<file path="src/rtl/adc_multi_channel_sampler.sv">
// Round-robin XADC DRP read sequencer that averages 2^AVG_LOG2 reads per aux channel.
// Define ADC_DEADZONE_EN to snap averaged values near mid-scale to exactly mid-scale.
module adc_multi_channel_sampler #(
  parameter int         NUM_CH         = 2,
  parameter logic [6:0] BASE_ADDR      = 7'h16,
  parameter int         ADC_BITS       = 12,
  parameter int         AVG_LOG2       = 2,
  parameter int         TIMEOUT_CYCLES = 255,
  parameter int         DEADZONE       = 64
) (
  input  logic                       clk,
  input  logic                       reset,
  input  logic                       en,
  output logic [6:0]                 daddr_out,
  output logic                       den_out,
  input  logic [15:0]                do_in,
  input  logic                       drdy_in,
  output logic [NUM_CH*ADC_BITS-1:0] adc_out,
  output logic [NUM_CH-1:0]          sample_valid,
  output logic                       round_done,
  output logic                       timeout_err
);

  localparam int CH_W  = (NUM_CH > 1) ? $clog2(NUM_CH) : 1;
  localparam int CNT_W = AVG_LOG2 + 1;
  localparam int ACC_W = ADC_BITS + AVG_LOG2;
  localparam int TMR_W = $clog2(TIMEOUT_CYCLES + 1);
  localparam int MID   = 2 ** (ADC_BITS - 1);

  localparam logic [CH_W-1:0]  LAST_CH   = CH_W'(NUM_CH - 1);
  localparam logic [CNT_W-1:0] LAST_READ = CNT_W'((2 ** AVG_LOG2) - 1);
  localparam logic [TMR_W-1:0] TMR_LIMIT = TMR_W'(TIMEOUT_CYCLES);

  typedef enum logic [1:0] {IDLE, ISSUE, WAIT, PUBLISH} state_t;

  state_t             state, state_next;
  logic [CH_W-1:0]    ch, ch_wrap;
  logic [CNT_W-1:0]   cnt;
  logic [ACC_W-1:0]   acc;
  logic [TMR_W-1:0]   tmr;
  logic [ADC_BITS-1:0] sample, avg, pub_val;
  logic               read_done, timed_out;

  assign sample  = do_in[15 -: ADC_BITS];
  assign ch_wrap = (ch == LAST_CH) ? '0 : ch + CH_W'(1);
  assign avg     = ADC_BITS'(acc >> AVG_LOG2);

  always_comb begin
    pub_val = avg;
`ifdef ADC_DEADZONE_EN
    if ((int'(avg) >= MID - DEADZONE) && (int'(avg) <= MID + DEADZONE))
      pub_val = ADC_BITS'(MID);
`endif
  end

  // drdy is only honoured in WAIT; an expired timer abandons the channel's whole average
  always_comb begin
    state_next = state;
    read_done  = 1'b0;
    timed_out  = 1'b0;
    case (state)
      IDLE:    if (en) state_next = ISSUE;
      ISSUE:   state_next = WAIT;
      WAIT: begin
        if (drdy_in) begin
          read_done  = 1'b1;
          state_next = (cnt == LAST_READ) ? PUBLISH : ISSUE;
        end else if (tmr == TMR_LIMIT) begin
          timed_out  = 1'b1;
          state_next = en ? ISSUE : IDLE;
        end
      end
      PUBLISH: state_next = en ? ISSUE : IDLE;
      default: state_next = IDLE;
    endcase
  end

  always_ff @(posedge clk) begin
    if (reset) begin
      state        <= IDLE;
      ch           <= '0;
      cnt          <= '0;
      acc          <= '0;
      tmr          <= '0;
      adc_out      <= '0;
      sample_valid <= '0;
      round_done   <= 1'b0;
      timeout_err  <= 1'b0;
      daddr_out    <= BASE_ADDR;
      den_out      <= 1'b0;
    end else begin
      state        <= state_next;
      den_out      <= (state == ISSUE);
      sample_valid <= '0;
      round_done   <= 1'b0;

      if (state == ISSUE)
        daddr_out <= BASE_ADDR + 7'(ch);

      if ((state == WAIT) && !read_done && !timed_out)
        tmr <= tmr + TMR_W'(1);
      else
        tmr <= '0;

      if (read_done) begin
        acc <= acc + ACC_W'(sample);
        cnt <= cnt + CNT_W'(1);
      end

      if (timed_out) begin
        timeout_err <= 1'b1;
        acc         <= '0;
        cnt         <= '0;
        ch          <= ch_wrap;
      end

      if (state == PUBLISH) begin
        adc_out[ch*ADC_BITS +: ADC_BITS] <= pub_val;
        sample_valid[ch]                 <= 1'b1;
        round_done                       <= (ch == LAST_CH);
        acc                              <= '0;
        cnt                              <= '0;
        ch                               <= ch_wrap;
      end
    end
  end

endmodule
</file>
<file path="config.mk">
export PLATFORM = ihp-sg13g2
export DESIGN_NAME = adc_multi_channel_sampler
export DESIGN_NICKNAME = d
export VERILOG_FILES = /design/src/rtl/adc_multi_channel_sampler.sv
export SDC_FILE = /design/constraint.sdc
export NUM_CORES = 1
export LEC_CHECK = 0
export BUFFER_PORTS_ARGS = -buffer_cell sg13g2_buf_1
export CELL_PAD_IN_SITES_DETAIL_PLACEMENT = 1
export CELL_PAD_IN_SITES_GLOBAL_PLACEMENT = 1
export CORE_MARGIN = 25
export CORE_UTILIZATION = 45
export CTS_BUF_LIST = sg13g2_buf_16
export CTS_CLUSTER_SIZE = 8
export DETAILED_ROUTE_END_ITERATION = 10
export GPL_TIMING_DRIVEN = 0
export HOLD_SLACK_MARGIN = 0.02
export PLACE_DENSITY_LB_ADDON = 0.1
export SLEW_MARGIN = 40
export SYNTH_ARGS = -nofsm -noshare
export SYNTH_HDL_FRONTEND = slang
export SYNTH_SLANG_ARGS = --single-unit
</file>
<file path="constraint.sdc">
create_clock -name clk -period 1.6 [get_ports clk]
set_input_delay 0.24 -clock clk [delete_from_list [all_inputs] [get_ports clk]]
set_output_delay 0.24 -clock clk [all_outputs]
set_load 0.01 [all_outputs]
</file>
==> results.toml, run 1 <==
[synthesis]
synth.most_common_cell = "nand2_1"
syn-cell-area_sq_um = 5674
synth_common_cells = "nand2_1, dfrbpq_1, nor2_1, a21oi_1, buf_1"
syn_area_per_cell_sq_um = 15.50
ys_seq_area_share_pct = 49.22
synth_top_area_share_pct = 49.22
yosysTopAreaCell = "dfrbpq_1"
ys_warn_count = 1
synth_cell_types = 36
synthesis.instances = 366
synth-main-ff-cell = "dfrbpq_1"
synthTopCellsByArea = "dfrbpq_1, nand2_1, a21oi_1"
ys_ff_latch = 57

[floorplan]
die_y_microns = 162.3
row_count = 29
taps = 0
die_width_microns = 162.3
core-area_sq_um = 12260
ioPinCount = 56
initial_core_util_pct = 46.28
design.die.area_sq_um = 26340

[route]
wl_metal4_microns = 215
drcViolationCount = 0
antenna_left = 0
drt_wl_total_mm = 12.18
wl_metal2_mm = 6.682
wire_per_inst_microns = 23.38
drt_iter0_markers = 173
top_layer_used = "Metal4"
firstDrtPassIters = 4
vias_per_cell = 5.509
vias = 2870
route.metal3.wl_mm = 5.283

[place]
dpl.hpwl_mm = 9.353
place.port_buffers = 43
globalplace.congestion = 0.5045

[timing]
fin_crit_sh_pct = 92.71
tns_ns = 0
drv_fanout = 1
report.final.slew_viol_count = 0
finalSetupViolCount = 0
hold_viol = 0
period_minus_slack_ns = 1.483
fmaxAchievable_mhz = 674.1
finalClockSkew_ns = 0.004028
slew_headroom_pct = 91.41
tightest_slew_ns = 0.2155

[final_layout]
multi_input_area_sq_um = 2586
num_antenna_cells = 0
drive_gt1_share_pct = 7.102
seq_area_sq_um = 2798
fillers = 852
nNetsFinal = 536
final_util_pct = 60.86
area_growth_pct = 31.50

[global_route]
antenna_found_initial = 0
grt_usage_pct = 6.673
grt_max_degree = 17
first_global_vias = 2997
grt_pass1_wl_mm = 19.69
gr-total-overflow = 0

[power]
vdd_ir_drop_max_mv = 8.109
powerDensity_nw_per_um2 = 568.9
power_w = 0.004244
p_leak_nw = 285.0

[setup_path]
crit_path_end_kind = "register"
worstPathCellList = "nor2b_1, and2_1, buf_1, buf_8, buf_2, nand4_1, nand3_1, mux2_1"
worst-path-buf-inv = 3
r2r-start = "state[1]$_SDFFE_PP0P_"
slowest_stage = "dfrbpq_1"
cp_max_fo = 8
startpoint_type = "register"
cp-startpoint = "state[1]$_SDFFE_PP0P_"
arrival_ns = 1.57
crit_type = "reg2reg"
cp.required_ns = 1.69
slowest_delay_ns = 0.24
critPathTopFamily = "simple AND/OR/NAND/NOR gates"

[cts]
cts_max_path_buffers = 2
cts_tree = "done"
insertion_delay_ns = 0.21
postCtsHoldBufs = 0
cts_buffers = 17
htree_num_levels = 4
clk_pin_slew_worst_paths_ns = 0.02
root_buffer = "buf_16"
cts_sinks = 57

[min_path]
hp-start = "tmr[0]$_SDFF_PP0_"
min-delay-path-class = "reg2reg"

[outcome]
violations = "max-fanout violations"
status = "finished, violations left"

[run]
drv_cap = 0
[final cells by class]
type	count	share of cell area, %
clock buffer	17	10.34
buffer	25	3.210
sequential	57	37.50
tie	63	6.128
multi-input combinational	274	34.65
clock inverter	7	0.5107
inverter	8	0.5837
timing repair buffer	70	7.077
[cell usage in the layout, fill, tap and decap left out]
cell and instances:
buf_1 85, nand2_1 68, tiehi 60, dfrbpq_1 54
nor2_1 46, a21oi_1 39, o21ai_1 19, buf_16 17
inv_1 15, nand3_1 14, xnor2_1 11, xor2_1 10
a21o_1 6, and2_1 6, nor3_1 6, a22oi_1 5
nand3b_1 5, a221oi_1 4, nand2b_1 4, buf_2 4
mux2_1 4, or2_1 3, nor2b_1 3, buf_8 3
or3_1 3, buf_4 3, or4_1 3, and3_1 3
tielo 3, dfrbpq_2 3, or2_2 2, and4_1 2
nand4_1 2, nand2_2 1, and3_2 1, nor4_1 1
a21oi_2 1, a21o_2 1, mux2_2 1
[per-layer routing]
layer | global-route usage, % | vias to the layer above
Metal1 | - | 1517
Metal2 | 17.53 | 1324
Metal3 | 10.03 | 29
Metal4 | 0 | 0
Metal5 | 0 | -
[cells by family (layout without fill, tap and decap cells)]
logic type,after synthesis,after routing,share of synthesized area [%]
compound gates,75,75,13.11
xor+xnor,21,21,5.373
buf+inv,33,127,4.957
flops,57,57,49.22
mux,5,5,1.631
other cells,2,63,0.2558
simple gates,173,173,25.46
[worst paths after layout]
check,depth (start not counted),slack (ns),to
min,1,0.28,tmr[0]$_SDFF_PP0_
max,8,0.12,acc[9]$_SDFFE_PP0P_
max reg2reg,8,0.12,acc[9]$_SDFFE_PP0P_
min reg2reg,1,0.28,tmr[0]$_SDFF_PP0_
[per-stage QoR]
stage               worst slack (ns)  hold WS, ns  cells  area (sq um)
finish                        0.1166       0.2775    521          7461
global route               -0.004470       0.2943    521          7461
CTS                          0.01512       0.2656    512          7374
detailed placement           -0.2223       0.2780    484          6530
global placement             -0.1029       0.2725    470          6428
floorplan                     0.1793       0.2706    427          6116
[report_power, final]
part	total, W	switching, W	internal, W
clock	0.00210	0.000562	0.00154
combinational	0.000171	0.000108	0.0000634
sequential	0.00197	0.0000148	0.00195
[timing repair]
action                                  in CTS  in global routing
endpoints found under the hold margin        0                  0
setup buffers                                4                  9
gates resized for setup                      2                  8
pin swaps                                    2                  6
endpoints found under the setup margin      13                 14
[sequential cells by signal (all words and copies together), names as in the netlist]
register and count:
adc_out 24, acc 14, tmr 8, cnt 3, sample_valid 2, state 2
ch 1, daddr_out 1, den_out 1, timeout_err 1
Power figures use the tool's default switching activity.
==> inputs of run 2 (changes only) <==
--- a/config.mk
+++ b/config.mk
@@ -8,9 +8,11 @@
 export BUFFER_PORTS_ARGS = -buffer_cell sg13g2_buf_1
 export CELL_PAD_IN_SITES_DETAIL_PLACEMENT = 1
 export CELL_PAD_IN_SITES_GLOBAL_PLACEMENT = 1
+export CORE_ASPECT_RATIO = 1.4
 export CORE_MARGIN = 25
 export CORE_UTILIZATION = 45
 export CTS_BUF_LIST = sg13g2_buf_16
+export CTS_CLUSTER_DIAMETER = 200
 export CTS_CLUSTER_SIZE = 8
 export DETAILED_ROUTE_END_ITERATION = 10
 export GPL_TIMING_DRIVEN = 0
==> run 2 against run 1 <==
The flow still finishes with violations (max-fanout violations). Critical path depth did not move. Non-clock buffer count decreased by 7. Cell count fell by 1.3%. Highest routed layer unchanged.
==> results.toml, run 2 (synthesis results as in run 1) <==
[final_layout]
area_growth_pct = 30.38
num_antenna_cells = 0
top_regs = "adc_out (24), acc (14), tmr (8)"
stdcell_count = 514
postLayoutCellArea_sq_um = 7397
largest_reg_flops = 24
final_cell_mix = "buf_1, nand2_1, tiehi"
nNetsFinal = 529
top_register = "adc_out"
drive_gt1_share_pct = 6.420
final_common_cell = "buf_1"

[global_route]
grt_usage_pct = 6.572
antenna_found_initial = 0
gr-total-overflow = 0
first_global_vias = 2910
grt_pass1_wl_mm = 19.53
grt_max_degree = 17

[power]
switching_share_pct = 16.13
clockPowerShare_pct = 49.6
powerDensity_nw_per_um2 = 573.3
seqPwrFrac_pct = 46.4
p_int_w = 0.003557
power_w = 0.004241
p_switching_w = 0.0006841
p_leak_nw = 278.3
power_frac_comb_pct = 3.9
vdd_ir_drop_max_mv = 4.418

[timing]
hold_viol = 0
fin_crit_sh_pct = 93.28
tightest_slew_ns = 0.2175
finalSetupViolCount = 0
drv_fanout = 1
report.final.slew_viol_count = 0
finalClockSkew_ns = 0.004962
slew_headroom_pct = 91.32
setup_ws_ns = 0.1075
rsz0062_at_grt = "no"
fmaxAchievable_mhz = 670.0
period_minus_slack_ns = 1.493

[floorplan]
core-area_sq_um = 12090
die_width_microns = 144.9
die_y_microns = 182.9
ioPinCount = 56
design.die.area_sq_um = 26500
initial_core_util_pct = 46.92
taps = 0
row_count = 34

[route]
vias = 2800
drcViolationCount = 0
firstDrtPassIters = 4
wire_per_inst_microns = 23.76
vias_per_cell = 5.447
antenna_left = 0
drt_wl_total_mm = 12.21
drt_iter0_markers = 166

[outcome]
status = "finished, violations left"
violations = "max-fanout violations"

[cts]
insertion_delay_ns = 0.21
root_buffer = "buf_16"
cts_tree = "done"
cts_sinks = 57
htree_num_levels = 4
clk_pin_slew_worst_paths_ns = 0.02
cts_max_path_buffers = 2
postCtsHoldBufs = 0
cts_buffers = 17

[setup_path]
arrival_ns = 1.58
cp_max_fo = 6
crit_type = "reg2reg"
startpoint_type = "register"
cp.required_ns = 1.69
crit_path_end_kind = "register"

[place]
place_area_sq_um = 6530
place.port_buffers = 43
dpl.hpwl_mm = 9.710
globalplace.congestion = 0.4824
dp.cells = 484
place_ws_ns = -0.2171

[min_path]
min-delay-path-class = "in2reg"

[run]
drv_cap = 0
## run 2: cell count changes in the layout (fill, tap and decap cells not counted), sizes merged
cell	change
buf	-7
## run 2: power groups by stage
stage                     Combinational (W)  Sequential, W  Clock [W]
final                              0.000167        0.00197    0.00211
after global routing               0.000189        0.00197    0.00220
after CTS                          0.000161        0.00197    0.00213
after detailed placement           0.000159        0.00198          0
after global placement             0.000146        0.00198          0
after floorplan                    0.000108        0.00198          0
## run 2: metrics by stage
step           hold slack [ns]  utilization (%)  TNS, ns
2_1_floorplan           0.2706                -        0
3_3_place_gp            0.2739            53.17  -0.3409
3_5_place_dp            0.2834            54.01   -2.499
4_1_cts                 0.2655            61.00        0
5_1_grt                 0.2834            61.18        0
6_report                0.2724            61.18        0
## run 2: cell type report
type / instances / area (sq um)
multi-input combinational: 274 / 2586
fill: 843 / 4694
inverter: 8 / 43.55
tie: 63 / 457.2
sequential: 57 / 2792
buffer: 24 / 232.2
clock buffer: 17 / 771.1
clock inverter: 7 / 38.10
timing repair buffer: 64 / 477.2
## run 2: worst max-delay path, stage by stage (launching register included)
cell	delay, ns
dfrbpq_1	0.22
and4_1	0.17
and3_2	0.17
nand3_1	0.12
buf_1	0.12
o21ai_1	0.19
a21oi_2	0.17
and2_1	0.12
mux2_1	0.11
## run 2: worst paths after layout
kind	startpoint	endpoint	cells after the start	slack (ns)
setup reg to reg	tmr[0]$_SDFF_PP0_	acc[5]$_SDFFE_PP0P_	8	0.11
hold / removal	reset	adc_out[16]$_SDFFE_PP0P_	2	0.27
setup / recovery	tmr[0]$_SDFF_PP0_	acc[5]$_SDFFE_PP0P_	8	0.11
hold reg to reg	timeout_err$_SDFFE_PP0P_	timeout_err$_SDFFE_PP0P_	2	0.28
## run 2: metal layers
| layer | part of all wire (%) | wire length [microns] | global-route usage, % |
|---|---|---|---|
| Metal3 | 38 | 4650 | 8.712 |
| Metal2 | 59 | 7250 | 18.83 |
| Metal5 | 0 | 0 | 0 |
| Metal4 | 2.6 | 313 | 0 |
## run 2: what timing repair did
action / CTS / global route
setup endpoints to repair: 12 / 12
resized for setup: 3 / 2
pin swaps: 2 / 3
gates cloned: 0 / 0
setup buffers: 4 / 3
